**src/rtl/cam_ctrl_pkg.sv**
```systemverilog
// Shared definitions for the CAM allocation controller: FSM states and entry layout.
package cam_ctrl_pkg;

   typedef enum logic [2:0] {
      S_IDLE,
      S_LOOKUP,
      S_WRITE,
      S_INV,
      S_FLUSH,
      S_RESP
   } cam_state_e;

   // A CAM entry is {valid, key}; the valid flag sits just above the key bits.
   function automatic int valid_bit(input int key_w);
      return key_w;
   endfunction

endpackage

```
**src/rtl/cam_free_enc.sv**
```systemverilog
// Lowest-index free-entry finder: returns the first zero in the valid vector.
module cam_free_enc #(
   parameter int DEPTH = 64,
   parameter int ADDR  = $clog2(DEPTH)
) (
   input  logic [DEPTH-1:0] valid_i,
   output logic [ADDR-1:0]  idx_o,
   output logic             found_o
);

   always_comb begin
      idx_o   = '0;
      found_o = 1'b0;
      // Scan downward so the lowest free index wins.
      for (int i = DEPTH - 1; i >= 0; i--) begin
         if (!valid_i[i]) begin
            idx_o   = ADDR'(i);
            found_o = 1'b1;
         end
      end
   end

endmodule

```
**src/rtl/cam_alloc_ctrl.sv**
```systemverilog
// CAM lookup/allocate controller: lookup with insert-on-miss, invalidate, flush, round-robin eviction.
module cam_alloc_ctrl
   import cam_ctrl_pkg::*;
#(
   parameter int KEY   = 15,
   parameter int DEPTH = 64,
   parameter int ADDR  = $clog2(DEPTH)
) (
   input  logic            clk,
   input  logic            reset,
   input  logic            flush,
   input  logic            inv_valid,
   output logic            inv_ready,
   input  logic [ADDR-1:0] inv_idx,
   input  logic            req_valid,
   output logic            req_ready,
   input  logic [KEY-1:0]  req_key,
   input  logic            req_insert,
   output logic            resp_valid,
   input  logic            resp_ready,
   output logic            resp_hit,
   output logic            resp_new,
   output logic            resp_evict,
   output logic            resp_multi,
   output logic [ADDR-1:0] resp_idx,
   output logic [ADDR:0]   count,
   output logic            full,
   output logic            cam_re,
   output logic [KEY:0]    cam_rd,
   output logic [KEY:0]    cam_rm,
   input  logic            cam_match,
   input  logic            cam_multi,
   input  logic [ADDR-1:0] cam_raddr,
   output logic            cam_we,
   output logic [KEY:0]    cam_wd,
   output logic [KEY:0]    cam_wm,
   output logic [ADDR-1:0] cam_waddr
);

   localparam int VB = valid_bit(KEY);

   cam_state_e       state_q, state_d;
   logic [KEY-1:0]   key_q, key_d;
   logic             ins_q, ins_d;
   logic [ADDR-1:0]  idx_q, idx_d;
   logic             hit_q, hit_d, new_q, new_d, evict_q, evict_d, multi_q, multi_d;
   logic [DEPTH-1:0] valid_q, valid_d;
   logic [ADDR:0]    count_q, count_d;
   logic [ADDR-1:0]  rr_q, rr_d;
   logic [ADDR-1:0]  fcnt_q, fcnt_d;
   logic [ADDR-1:0]  free_idx;
   logic             free_found;

   cam_free_enc #(.DEPTH(DEPTH), .ADDR(ADDR)) u_free (
      .valid_i (valid_q),
      .idx_o   (free_idx),
      .found_o (free_found)
   );

   always_ff @(posedge clk) begin
      if (reset) begin
         state_q <= S_IDLE;
         key_q   <= '0;
         ins_q   <= 1'b0;
         idx_q   <= '0;
         hit_q   <= 1'b0;
         new_q   <= 1'b0;
         evict_q <= 1'b0;
         multi_q <= 1'b0;
         valid_q <= '0;
         count_q <= '0;
         rr_q    <= '0;
         fcnt_q  <= '0;
      end else begin
         state_q <= state_d;
         key_q   <= key_d;
         ins_q   <= ins_d;
         idx_q   <= idx_d;
         hit_q   <= hit_d;
         new_q   <= new_d;
         evict_q <= evict_d;
         multi_q <= multi_d;
         valid_q <= valid_d;
         count_q <= count_d;
         rr_q    <= rr_d;
         fcnt_q  <= fcnt_d;
      end
   end

   always_comb begin
      state_d   = state_q;
      key_d     = key_q;
      ins_d     = ins_q;
      idx_d     = idx_q;
      hit_d     = hit_q;
      new_d     = new_q;
      evict_d   = evict_q;
      multi_d   = multi_q;
      valid_d   = valid_q;
      count_d   = count_q;
      rr_d      = rr_q;
      fcnt_d    = fcnt_q;
      req_ready = 1'b0;
      inv_ready = 1'b0;
      cam_re    = 1'b0;
      cam_rd    = '0;
      cam_rm    = '0;
      cam_we    = 1'b0;
      cam_wd    = '0;
      cam_wm    = '0;
      cam_waddr = '0;
      case (state_q)
         S_IDLE: begin
            inv_ready = !flush;
            req_ready = !flush && !inv_valid;
            if (flush) begin
               fcnt_d  = '0;
               state_d = S_FLUSH;
            end else if (inv_valid) begin
               idx_d   = inv_idx;
               state_d = S_INV;
            end else if (req_valid) begin
               key_d   = req_key;
               ins_d   = req_insert;
               state_d = S_LOOKUP;
            end
         end
         S_LOOKUP: begin
            cam_re             = 1'b1;
            cam_rd[VB]         = 1'b1;
            cam_rd[KEY-1:0]    = key_q;
            hit_d   = 1'b0;
            new_d   = 1'b0;
            evict_d = 1'b0;
            multi_d = 1'b0;
            if (cam_match) begin
               hit_d   = 1'b1;
               idx_d   = cam_raddr;
               multi_d = cam_multi;
               state_d = S_RESP;
            end else if (ins_q) begin
               // No free slot means the round-robin victim is overwritten.
               idx_d   = free_found ? free_idx : rr_q;
               evict_d = !free_found;
               state_d = S_WRITE;
            end else begin
               state_d = S_RESP;
            end
         end
         S_WRITE: begin
            cam_we          = 1'b1;
            cam_waddr       = idx_q;
            cam_wd[VB]      = 1'b1;
            cam_wd[KEY-1:0] = key_q;
            valid_d[idx_q]  = 1'b1;
            new_d           = 1'b1;
            if (evict_q) rr_d = (rr_q == ADDR'(DEPTH - 1)) ? '0 : rr_q + ADDR'(1);
            else         count_d = count_q + (ADDR+1)'(1);
            state_d = S_RESP;
         end
         S_INV: begin
            // Only the valid flag is cleared; key bits are masked as keep.
            cam_we          = 1'b1;
            cam_waddr       = idx_q;
            cam_wm[KEY-1:0] = '1;
            if (valid_q[idx_q]) count_d = count_q - (ADDR+1)'(1);
            valid_d[idx_q] = 1'b0;
            state_d = S_IDLE;
         end
         S_FLUSH: begin
            cam_we    = 1'b1;
            cam_waddr = fcnt_q;
            if (fcnt_q == ADDR'(DEPTH - 1)) begin
               valid_d = '0;
               count_d = '0;
               rr_d    = '0;
               state_d = S_IDLE;
            end else begin
               fcnt_d = fcnt_q + ADDR'(1);
            end
         end
         S_RESP: begin
            if (resp_ready) state_d = S_IDLE;
         end
         default: state_d = S_IDLE;
      endcase
   end

   assign resp_valid = (state_q == S_RESP);
   assign resp_hit   = resp_valid & hit_q;
   assign resp_new   = resp_valid & new_q;
   assign resp_evict = resp_valid & evict_q;
   assign resp_multi = resp_valid & multi_q;
   assign resp_idx   = resp_valid ? idx_q : '0;
   assign count      = count_q;
   assign full       = (count_q == (ADDR+1)'(DEPTH));

endmodule

```
**config.mk**
```make
export PLATFORM = ihp-sg13g2
export DESIGN_NAME = cam_alloc_ctrl
export DESIGN_NICKNAME = d
export VERILOG_FILES = /design/src/rtl/cam_ctrl_pkg.sv /design/src/rtl/cam_free_enc.sv /design/src/rtl/cam_alloc_ctrl.sv
export SDC_FILE = /design/constraint.sdc
export NUM_CORES = 1
export LEC_CHECK = 0
export ABC_CLOCK_PERIOD_IN_PS = 3280
export BUFFER_PORTS_ARGS = -buffer_cell sg13g2_buf_2
export CAP_MARGIN = 15
export CORE_ASPECT_RATIO = 1.25
export CORE_MARGIN = 24
export CORE_UTILIZATION = 30
export DETAILED_ROUTE_END_ITERATION = 8
export PLACE_DENSITY = 0.53
export SYNTH_ARGS = -nofsm -noshare
export SYNTH_HDL_FRONTEND = slang
export SYNTH_SLANG_ARGS = --single-unit
```
**constraint.sdc**
```tcl
create_clock -name clk -period 3.28 [get_ports clk]
set_input_delay 0.656 -clock clk [delete_from_list [all_inputs] [get_ports clk]]
set_output_delay 0.656 -clock clk [all_outputs]
set_load 0.02 [all_outputs]
```
### After elaboration in Yosys (flattened, before gate mapping)

Cells that the tools add are included.
Widths: inputs -> output; s select.

| word-level totals | value |
|---|---|
| register bits | 112 |
| input port bits | 36 |
| output and inout port bits | 93 |
| logic and storage cells | 239 |

| operators by class | value |
|---|---|
| add/sub/neg operators | 4 |
| $lt $le $gt $ge | 2 |
| equality and inequality tests | 19 |
| multiplexer cells | 173 |
| bitwise logic cells | 9 |
| reductions and logical operators | 20 |

Operators by type and width:

| cell | number |
|---|---|
| $mux 6 | 75 |
| $pmux 64 s3 | 1 |
| $mux 1 | 74 |
| $and 64x64->64 | 1 |
| $mux 64 | 1 |
| $not 64->64 | 1 |
| $or 64x64->64 | 1 |
| $pmux 6 s2 | 4 |
| $mux 16 | 2 |
| $mux 3 | 7 |
| $mux 7 | 3 |
| $pmux 7 s3 | 1 |
| $ne 2x2->1 const B | 8 |
| $mux 15 | 1 |
| $pmux 3 s5 | 1 |
| $add 6x1->6 const B | 2 |
| $eq 6x6->1 const B | 2 |
| $reduce_and 4->1 | 3 |
| $reduce_and 3->1 | 3 |
| $reduce_bool 2->1 | 4 |
| $add 7x1->7 const B | 1 |
| $eq 7x7->1 const B | 1 |
| $lt 6x7->1 const B | 1 |
| $sub 7x1->7 const B | 1 |
| 19 further kinds | 28 |

### Logic depth before layout (Yosys ltp)

Gate-level depths: netlist of the first run.

| depth | value |
|---|---|
| word-level depth | 68 |
| depth in mapped cells | 11 |
| mapped depth without buffers | 8 |

### Modules after synthesis

Synthesis of the first run repeated with hierarchy kept, for this count alone.

| second synthesis, totals | value |
|---|---|
| cells, all modules | 1046 |
| area, all modules | 14073.8 µm² |

By module, submodules not included:

| module | instances | cells each | area each (µm²) | seq. area each (µm²) |
|---|---|---|---|---|
| cam_alloc_ctrl | 1 | 890 | 12636.8 | 5486.7 |
| cam_free_enc | 1 | 156 | 1437.0 | 0.0 |

### Least setup slack after synthesis of the first run

OpenSTA, ideal clock, no wires.

| timing path | value |
|---|---|
| kind | reg-to-output |
| start point | register state_q[0] |
| end point | output cam_rd[10] |
| arrival time | 1.106 ns |
| data required time | 2.624 ns |
| path slack | 1.518 ns |
| cell stages (with the launch flop) | 9 |
| buffers on the path | 4 |
| cell sequence | dfrbpq_1 -> buf_2 -> nor2b_1 -> nand2b_1 -> buf_1 -> inv_1 -> buf_8 -> buf_1 -> and2_1 |

| on the way | value |
|---|---|
| word-level cells in the longest chain between the ends | 2 |

RTL lines:

| what | line | RTL |
|---|---|---|
| start: declaration | cam_alloc_ctrl.sv:42 | `cam_state_e state_q, state_d;` |
| start signal: assignment | cam_alloc_ctrl.sv:75 | `state_q <= state_d;` |
| $eq 3x1->1 | cam_alloc_ctrl.sv:112 | `case (state_q)` |
| $mux 16 | cam_alloc_ctrl.sv:112 |  |
| end: declaration | cam_alloc_ctrl.sv:29 | `output logic [KEY:0] cam_rd,` |

No other way between the ends.

### Worst setup path in the final report of the first run

| timing path | value |
|---|---|
| start point | register state_q[2] |
| end point | output cam_wm[0] |

| on the way | value |
|---|---|
| word-level cells in the longest chain between the ends | 2 |

RTL lines:

| what | line | RTL |
|---|---|---|
| $eq 3x2->1 | cam_alloc_ctrl.sv:112 |  |
| $mux 15 | cam_alloc_ctrl.sv:112 |  |
| end: declaration | cam_alloc_ctrl.sv:36 | `output logic [KEY:0] cam_wm,` |

No other way between the ends.

==> impl_metrics.env, run 1 <==
export IMPL_outcome="finished, violations left"
export IMPL_violations="max-fanout violations"
export IMPL_synth_top_area_frac=0.371
export IMPL_dieArea_um2=73000
export IMPL_crit_chain="buf_1 -> nand3b_1 -> buf_1 -> inv_1 -> buf_1 -> buf_1 -> buf_2"
export IMPL_cts_buffers_inserted=17
export IMPL_fin_cells=1300
export IMPL_yosysMostFrequentCell="a21oi_1"
export IMPL_post_dp_hpwl_um=32100
export IMPL_clock_latency_ns=0.31
export IMPL_slew_headroom=0.728
export IMPL_start_kind="register"
export IMPL_synth_common_cells="193 x a21oi_1, 112 x dfrbpq_1, 106 x buf_1"
export IMPL_endpoint_kind="primary output"
export IMPL_clk_pin_slew_ns=0.03
export IMPL_placementRows=65
export IMPL_placed_cell_area_um2=16000
export IMPL_gp_congestion=0.558
export IMPL_cts_sinks=112
export IMPL_wl_metal4_um=2220
export IMPL_synthToLayoutAreaGrowth_pct=13.2
export IMPL_synth_area_leaders="dfrbpq_1 37%, a21oi_1 12%, o21ai_1 5.8%"
export IMPL_synth_ff_type="dfrbpq_1"
export IMPL_maxCapViolations=0
export IMPL_cts_root_buf="buf_8"
export IMPL_cts_resized=0
export IMPL_io_buffers=111
export IMPL_postSynthCellCount=1108
export IMPL_start_util=0.303
export IMPL_htreeDepth=4
export IMPL_grt_pass1_wl_um=60500
export IMPL_hold_viol_final=0
export IMPL_antennaDiodeCount=0
export IMPL_synth_warnings=1
export IMPL_post_cts_setup_buffer_count=0
export IMPL_hp_class="reg2reg"
export IMPL_yosysSeqAreaShare=0.371
export IMPL_drive_gt1_frac=0.108
export IMPL_rsz0062_at_grt="no"
export IMPL_final_net_count=1338
export IMPL_grt_overflow=0
export IMPL_dr_pass1_iters=5
export IMPL_period_minus_slack_ns=2.25
export IMPL_drv_fanout=1
export IMPL_die_h_um=296
export IMPL_p_leak_nw=2050
export IMPL_critPathMostFrequentCell="buf_1"
export IMPL_vias_per_cell=6.41
export IMPL_nWellTaps=0
export IMPL_worst_pin_slew_ns=0.681
export IMPL_timing_hold_ws_ns=0.312
export IMPL_boundaryPins=129
export IMPL_antenna_left=0
export IMPL_cpPeakStageDelay_ns=0.23
export IMPL_critical_path_max_fanout=8
export IMPL_synth_seq_cells=112
export IMPL_required_ns=2.62
export IMPL_syn_cell_area_um2=14800
export IMPL_ctsLongestPathBuffers=2
export IMPL_finalSetupViolCount=0
export IMPL_critical_path_class="reg2out"
export IMPL_first_global_vias=8046
export IMPL_wl_metal2_um=20900
export IMPL_ys_types=40
export IMPL_fin_crit_sh=0.687
export IMPL_finalMaxSlewViolations=0
export IMPL_core_um2=48700
export IMPL_wire_per_inst_um=31.7
export IMPL_ctsHoldBuffers=0
export IMPL_crit_slowest_cell="buf_1"
export IMPL_grt_start_max_net_pins=17
export IMPL_design_area_um2=16700
export IMPL_dp_cells=1283
export IMPL_metal3_length_um=18100
export IMPL_max_freq_ghz=0.444
export IMPL_max_vdd_ir_drop_mv=3.89
export IMPL_setup_tns_ns=0
export IMPL_antenna_found_initial=0
export IMPL_drtIter0Drc=537
export IMPL_track_usage=0.0732
export IMPL_die_w_um=247
export IMPL_routed_wl_um=41200
export IMPL_tritoncts="built"
export IMPL_p_per_area_nw_per_um2=208
export IMPL_crit_arrival_ns=1.60
export IMPL_avgSynthCellArea_um2=13.3
export IMPL_dr_total_vias=8333
export IMPL_power_mw=3.48
export IMPL_clock_skew_final_ns=0.00262
export IMPL_synth_area_leader_cell="dfrbpq_1"
export IMPL_drc=0
-- registers in the layout (all words and copies together), names as in the netlist --
name and flops:
state_q 3, valid_q 64, ins_q 1, idx_q 6
rr_q 6, new_q 1, count 7, hit_q 1
key_q 15, evict_q 1, fcnt_q 6, multi_q 1
-- critical path: cells and delay by family (launching register included) --
| family | cells | cell delay, ns |
|---|---|---|
| flip-flops | 1 | 0.20 |
| AND/OR/NAND/NOR | 1 | 0.12 |
| buffers and inverters | 6 | 0.97 |
-- kinds of logic after synthesis --
logic type                Yosys count  synth area share
AOI/OAI and AO/OA                 343             0.223
xor gates and xnor gates            6           0.00589
buffers and inverters             198             0.111
DFF                               112             0.371
muxes                              25            0.0334
other                               2          0.000982
and+or+nand+nor                   422             0.255
-- report_power, final --
part	internal (mW)	switching, mW
Clock	0.731	0.405
Combinational	0.130	0.298
Sequential	1.89	0.0278
Total	2.75	0.730
-- final cells by class --
class,instances,area [um^2]
flip-flops and latches,112,5490
repair buffers,207,1700
fillers,3288,32000
multi-input cells,796,7640
inverters,39,212
clock buffers,17,749
tie cells,129,936
-- layout by cell type, fill, tap and decap left out, types with 10 or more instances in the layout --
master    instances
nor2_1          100
buf_16           16
buf_1            96
mux2_1           23
inv_1            39
a21oi_1         193
a21o_1           10
nand4_1          34
tielo            17
nand2b_1         11
nor3_1           23
and2_1           74
nand2_1          70
buf_2           111
or2_1            12
o21ai_1          95
dfrbpq_1        112
nand3_1          23
a221oi_1         16
nor2b_1          28
a22oi_1          28
tiehi           112
-- path summary, 6_finish.rpt --
check             slack (ns)        end       start  depth (start not counted)
setup reg to reg        1.03   count[0]    idx_q[1]                          9
setup / recovery        1.03  cam_wm[0]  state_q[2]                          7
hold / removal          0.31      hit_q       hit_q                          2
hold reg to reg         0.31      hit_q       hit_q                          2
-- metal layers --
metal,vias up,share of wire,track usage
Metal1,4130,-,-
Metal2,3930,0.51,0.182
Metal3,269,0.44,0.114
Metal4,4,0.054,0.00345
Metal5,-,0.00012,0
-- stage by stage --
step            util  worst slack (ns)
5_1_grt        0.344             0.814
2_1_floorplan      -              1.52
3_3_place_gp   0.328              1.09
3_5_place_dp   0.328              1.06
4_1_cts        0.344             0.994
6_report       0.344              1.03
(Power assumes the default switching activity.)
==> inputs of run 2 (changes only) <==
--- a/config.mk
+++ b/config.mk
@@ -5,7 +5,8 @@
 export SDC_FILE = /design/constraint.sdc
 export NUM_CORES = 1
 export LEC_CHECK = 0
-export ABC_CLOCK_PERIOD_IN_PS = 3280
+export ABC_AREA = 1
+export ABC_CLOCK_PERIOD_IN_PS = 2100
 export BUFFER_PORTS_ARGS = -buffer_cell sg13g2_buf_2
 export CAP_MARGIN = 15
 export CORE_ASPECT_RATIO = 1.25
==> constraint.sdc (replaced) <==
create_clock -name clk -period 2.1 [get_ports clk]
set_input_delay 0.42 -clock clk [delete_from_list [all_inputs] [get_ports clk]]
set_output_delay 0.42 -clock clk [all_outputs]
set_load 0.02 [all_outputs]
==> run 2 against run 1 <==
- global-route usage decreased by 0.70 points
- die area decreased by 5.1%
- combinational power rose to 3.5 times the previous value
- synthesized area fell by 6.2%
- power up 88%
- largest power group unchanged
- wire length is 15% lower
- hold slack got worse by 0.0065 ns
- critical path type is now reg2reg
- the run ends with max-fanout violations, negative setup slack unresolved
==> impl_metrics.env, run 2 <==
export IMPL_outcome="finished, violations left"
export IMPL_violations="max-fanout violations, negative setup slack"
export IMPL_cts_sinks=112
export IMPL_crit_arrival_ns=3.12
export IMPL_drtIter0Drc=433
export IMPL_clock_latency_ns=0.30
export IMPL_required_ns=2.28
export IMPL_worst_pin_slew_ns=0.409
export IMPL_antenna_left=0
export IMPL_critical_path_class="reg2reg"
export IMPL_fin_ws_ns=-0.845
export IMPL_synth_seq_cells=112
export IMPL_yosys_area_share_xor_xnor=0.00419
export IMPL_dr_pass1_iters=4
export IMPL_synth_area_mux_share=0
export IMPL_synth_area_leaders="dfrbpq_1 40%, a21oi_1 7.9%, a221oi_1 7.5%"
export IMPL_crit_slowest_cell="dfrbpq_2"
export IMPL_start_kind="register"
export IMPL_max_vdd_ir_drop_mv=8.31
export IMPL_post_dp_hpwl_um=28800
export IMPL_antenna_found_initial=0
export IMPL_fin_crit_sh=1.40
export IMPL_first_global_vias=7980
export IMPL_avgSynthCellArea_um2=13.0
export IMPL_finalMaxSlewViolations=0
export IMPL_start_util=0.308
export IMPL_post_cts_setup_buffer_count=0
export IMPL_period_minus_slack_ns=2.94
export IMPL_hp_class="reg2reg"
export IMPL_regMostFlops="valid_q"
export IMPL_dr_total_vias=8022
export IMPL_placementRows=62
export IMPL_rsz0062_at_grt="yes"
export IMPL_io_buffers=111
export IMPL_timing_hold_ws_ns=0.305
export IMPL_routed_wl_um=35200
export IMPL_yosysSeqAreaShare=0.396
export IMPL_drv_fanout=1
export IMPL_synth_warnings=1
export IMPL_gp_congestion=0.551
export IMPL_nWellTaps=0
export IMPL_final_net_count=1427
export IMPL_synth_simple_area_share=0.272
export IMPL_place_worst_setup_slack_ns=-0.865
export IMPL_dieArea_um2=69300
export IMPL_yosysMostFrequentCell="inv_1"
export IMPL_drc=0
export IMPL_synth_area_leader_cell="dfrbpq_1"
export IMPL_syn_cell_area_um2=13900
export IMPL_die_w_um=240
export IMPL_vias_per_cell=5.71
export IMPL_core_um2=45000
export IMPL_ctsHoldBuffers=0
export IMPL_track_usage=0.0662
export IMPL_wire_per_inst_um=25.1
export IMPL_boundaryPins=129
export IMPL_largest_register_ffs=64
export IMPL_synthToLayoutAreaGrowth_pct=24.3
export IMPL_endpoint_kind="register"
export IMPL_cts_root_buf="buf_8"
export IMPL_clock_skew_final_ns=0.00468
export IMPL_synth_compound_area_frac=0.216
export IMPL_synth_ff_type="dfrbpq_1"
export IMPL_synth_top_area_frac=0.396
export IMPL_layout_common_cells="151 x buf_1, 132 x inv_1, 132 x buf_2"
export IMPL_postSynthCellCount=1068
export IMPL_die_h_um=288
export IMPL_maxCapViolations=0
export IMPL_htreeDepth=4
export IMPL_synth_common_cells="133 x inv_1, 122 x nand2_1, 120 x a21oi_1"
export IMPL_hold_viol_final=0
export IMPL_grt_overflow=0
export IMPL_p_per_area_nw_per_um2=380
export IMPL_drive_gt1_frac=0.167
export IMPL_clk_pin_slew_ns=0.03
export IMPL_tritoncts="built"
export IMPL_grt_pass1_wl_um=53500
export IMPL_cpPeakStageDelay_ns=0.19
export IMPL_p_leak_nw=1770
export IMPL_ctsLongestPathBuffers=2
export IMPL_max_freq_ghz=0.340
export IMPL_finalSetupViolCount=2
export IMPL_layout_commonest_cell="buf_1"
export IMPL_antennaDiodeCount=0
export IMPL_grt_start_max_net_pins=17
export IMPL_ys_types=27
export IMPL_critPathMostFrequentCell="nand2_2"
export IMPL_slew_headroom=0.837
export IMPL_critical_path_max_fanout=2
export IMPL_synth_comb_area_leader="simple AND/OR/NAND/NOR gates"
export IMPL_cts_buffers_inserted=17
==> run 2: cell families after synthesis <==
kind of cell / after synthesis
other: 2
AND/OR/NAND/NOR: 438
XOR/XNOR: 4
flip-flops: 112
buffers and inverters: 233
AO/OA/AOI/OAI: 279
==> run 2: area by class of cell <==
type                    instances  area, um^2
fillers                      3038       27800
multi-input cells             721        6850
flip-flops and latches        112        5490
repair buffers                276        2350
tie cells                     129         936
clock buffers                  32         858
inverters                     134         737
==> run 2: routing by layer <==
| layer | global-route usage | wire length [um] | vias to the layer above |
|---|---|---|---|
| Metal5 | 0 | 0 | - |
| Metal4 | 0.000740 | 1070 | 0 |
| Metal3 | 0.0982 | 14500 | 194 |
| Metal2 | 0.173 | 19600 | 3607 |
| Metal1 | - | - | 4221 |
==> run 2: final timing paths <==
kind / from / end / slack [ns] / cells after the start
setup / recovery: valid_q[63] / idx_q[0] / -0.84 / 67
hold / removal: new_q / new_q / 0.31 / 2
setup reg to reg: valid_q[63] / idx_q[0] / -0.84 / 67
hold reg to reg: new_q / new_q / 0.31 / 2
==> run 2: critical path: cells and delay by family, from the launching register on <==
family | cells | cell delay, ns
flops | 1 | 0.19
simple gates | 65 | 2.41
compound gates | 1 | 0.05
buf+inv | 1 | 0.03
==> run 2: per-stage QoR <==
step,area [um^2],power [mW],TNS [ns],utilization,instances
floorplan,14800,4.12,-0.713,-,1195
global placement,16300,4.67,-1.47,0.363,1371
detailed placement,16300,4.67,-1.49,0.363,1372
CTS,17200,6.58,-1.53,0.382,1404
global route,17200,6.85,-2.13,0.383,1404
finish,17200,6.54,-1.44,0.383,1404
==> run 2: repair_timing <==
action	CTS	global route
cloned	0	0
endpoints found under the setup margin	2	19
gates resized for setup	0	9
pin swaps	0	1
==> run 2: power by group <==
group | internal [mW] | switching (mW) | total (mW)
Combinational | 0.478 | 1.04 | 1.51
Clock | 1.22 | 0.656 | 1.88
Sequential | 3.06 | 0.0785 | 3.14
Total | 4.76 | 1.77 | 6.54
==> inputs of run 3 (changes only) <==
--- a/config.mk
+++ b/config.mk
@@ -9,11 +9,13 @@
 export ABC_CLOCK_PERIOD_IN_PS = 2100
 export BUFFER_PORTS_ARGS = -buffer_cell sg13g2_buf_2
 export CAP_MARGIN = 15
+export CELL_PAD_IN_SITES_DETAIL_PLACEMENT = 2
+export CELL_PAD_IN_SITES_GLOBAL_PLACEMENT = 2
 export CORE_ASPECT_RATIO = 1.25
 export CORE_MARGIN = 24
 export CORE_UTILIZATION = 30
 export DETAILED_ROUTE_END_ITERATION = 8
-export PLACE_DENSITY = 0.53
+export PLACE_DENSITY = 0.76
 export SYNTH_ARGS = -nofsm -noshare
 export SYNTH_HDL_FRONTEND = slang
 export SYNTH_SLANG_ARGS = --single-unit
==> run 3 against run 2 <==
- the flow still finishes with violations (max-fanout violations, negative setup slack)
- die area unchanged
- largest power group unchanged
- highest routed layer unchanged
- sequential cell count unchanged
- combinational power increased by 4%
==> impl_metrics.env, run 3 (synthesis results as in run 2) <==
export IMPL_wire_per_inst_um=29.3
export IMPL_antenna_found_initial=0
export IMPL_critPathMostFrequentCell="nand2_2"
export IMPL_nWellTaps=0
export IMPL_worst_pin_slew_ns=0.358
export IMPL_clk_pin_slew_ns=0.03
export IMPL_grt_start_max_net_pins=17
export IMPL_required_ns=2.28
export IMPL_max_vdd_ir_drop_mv=18.5
export IMPL_htreeDepth=4
export IMPL_drtIter0Drc=433
export IMPL_track_usage=0.0781
export IMPL_drive_gt1_frac=0.172
export IMPL_wl_metal2_um=23600
export IMPL_setup_tns_ns=-1.67
export IMPL_gp_congestion=0.561
export IMPL_ctsHoldBuffers=0
export IMPL_critical_path_class="reg2reg"
export IMPL_layout_commonest_cell="buf_1"
export IMPL_hold_viol_final=0
export IMPL_largest_register_ffs=64
export IMPL_boundaryPins=129
export IMPL_crit_arrival_ns=3.22
export IMPL_period_minus_slack_ns=3.04
export IMPL_slew_headroom=0.857
export IMPL_drc=0
export IMPL_maxCapViolations=0
export IMPL_fin_ws_ns=-0.940
export IMPL_finalMaxSlewViolations=0
export IMPL_finalSetupViolCount=2
export IMPL_wl_metal4_um=785
export IMPL_vias_per_cell=5.80
export IMPL_placementRows=62
export IMPL_start_kind="register"
export IMPL_drv_fanout=1
export IMPL_hp_class="in2reg"
export IMPL_metal3_length_um=16800
export IMPL_violations="max-fanout violations, negative setup slack"
export IMPL_dr_pass1_iters=4
export IMPL_tritoncts="built"
export IMPL_critical_path_max_fanout=2
export IMPL_timing_hold_ws_ns=0.295
export IMPL_antennaDiodeCount=0
export IMPL_p_leak_nw=1740
export IMPL_grt_pass1_wl_um=63100
export IMPL_pwr_share_seq=0.476
export IMPL_fin_crit_sh=1.45
export IMPL_core_um2=45000
export IMPL_cpPeakStageDelay_ns=0.19
export IMPL_critical_path_top_delay_family="simple AND/OR/NAND/NOR gates"
export IMPL_start_util=0.308
export IMPL_p_comb_frac=0.238
export IMPL_crit_slowest_cell="dfrbpq_2"
export IMPL_rsz0062_at_grt="yes"
export IMPL_p_int_mw=4.76
export IMPL_clock_latency_ns=0.31
export IMPL_synthToLayoutAreaGrowth_pct=24.5
export IMPL_dr_total_vias=8149
export IMPL_p_per_area_nw_per_um2=383
export IMPL_first_global_vias=8753
export IMPL_dieArea_um2=69300
export IMPL_switching_share=0.280
export IMPL_cts_buffers_inserted=17
export IMPL_grt_overflow=0
export IMPL_cts_sinks=112
export IMPL_regMostFlops="valid_q"
export IMPL_outcome="finished, violations left"
export IMPL_die_h_um=288
export IMPL_ctsLongestPathBuffers=2
export IMPL_layout_common_cells="150 x buf_1, 136 x buf_2, 130 x inv_1"
export IMPL_antenna_left=0
export IMPL_final_net_count=1429
export IMPL_endpoint_kind="register"
export IMPL_routed_wl_um=41200
export IMPL_max_freq_ghz=0.329
export IMPL_io_buffers=111
export IMPL_die_w_um=240
export IMPL_clkPwrFrac=0.286
export IMPL_post_dp_hpwl_um=33400
export IMPL_critPathBufInv=1
export IMPL_clock_skew_final_ns=0.00411
export IMPL_cts_root_buf="buf_8"
export IMPL_p_switching_mw=1.85
export IMPL_num_fill_cells=3272
run 3: cell types whose count changed in the layout (fill, tap and decap cells not counted), sizes merged:
cell | previous run | this run
buf | 308 | 310
run 3: routing by layer:
metal / GRT usage / up-vias / share of wire
Metal3: 0.115 / 121 / 0.41
Metal5: 0 / - / 0
Metal2: 0.206 / 3800 / 0.57
Metal4: 0 / 0 / 0.019
Metal1: - / 4228 / -
run 3: worst register-to-register path: cells and delay by family, from the launching register on:
family	cells	stage delay [ns]
buf+inv	1	0.03
compound gates	1	0.05
flops	1	0.19
simple gates	65	2.64
run 3: area by class of cell:
cell class / count / area (um^2) / share of cell area
tie cells: 129 / 936 / 0.0543
repair buffers: 278 / 2340 / 0.136
multi-input cells: 721 / 6880 / 0.399
flip-flops and latches: 112 / 5500 / 0.319
clock buffers: 32 / 858 / 0.0497
inverters: 134 / 740 / 0.0429
run 3: metrics by stage:
| step | total power [mW] | area, um^2 | worst slack, ns | utilization | cells |
|---|---|---|---|---|---|
| floorplan | 4.12 | 14800 | -0.646 | - | 1195 |
| CTS | 6.66 | 17200 | -0.956 | 0.381 | 1404 |
| finish | 6.61 | 17300 | -0.940 | 0.383 | 1406 |
| global placement | 4.69 | 16300 | -0.864 | 0.362 | 1371 |
| global route | 6.94 | 17300 | -1.23 | 0.383 | 1406 |
| detailed placement | 4.73 | 16300 | -0.928 | 0.362 | 1371 |
run 3: path summary, 6_finish.rpt:
check	from	endpoint	slack (ns)	cells past startpoint
setup / recovery	valid_q[63]	idx_q[0]	-0.94	67
hold / removal	cam_multi	multi_q	0.30	3
setup reg to reg	valid_q[63]	idx_q[0]	-0.94	67
hold reg to reg	multi_q	multi_q	0.31	2
run 3: power groups by stage:
| stage | sequential [mW] | combinational, mW | clock [mW] |
|---|---|---|---|
| after floorplan | 3.13 | 0.989 | 0 |
| after global placement | 3.17 | 1.52 | 0 |
| after detailed placement | 3.17 | 1.56 | 0 |
| after CTS | 3.14 | 1.57 | 1.94 |
| after global routing | 3.16 | 1.77 | 2.02 |
| final | 3.15 | 1.57 | 1.89 |
run 3: repair_timing:
item                                   4_1_cts  5_1_grt
pin swaps                                    0        7
gates resized for setup                      2       17
setup endpoints to repair                   15       45
setup buffers                                1        2
endpoints found under the hold margin        0        0
gates cloned                                 0        0
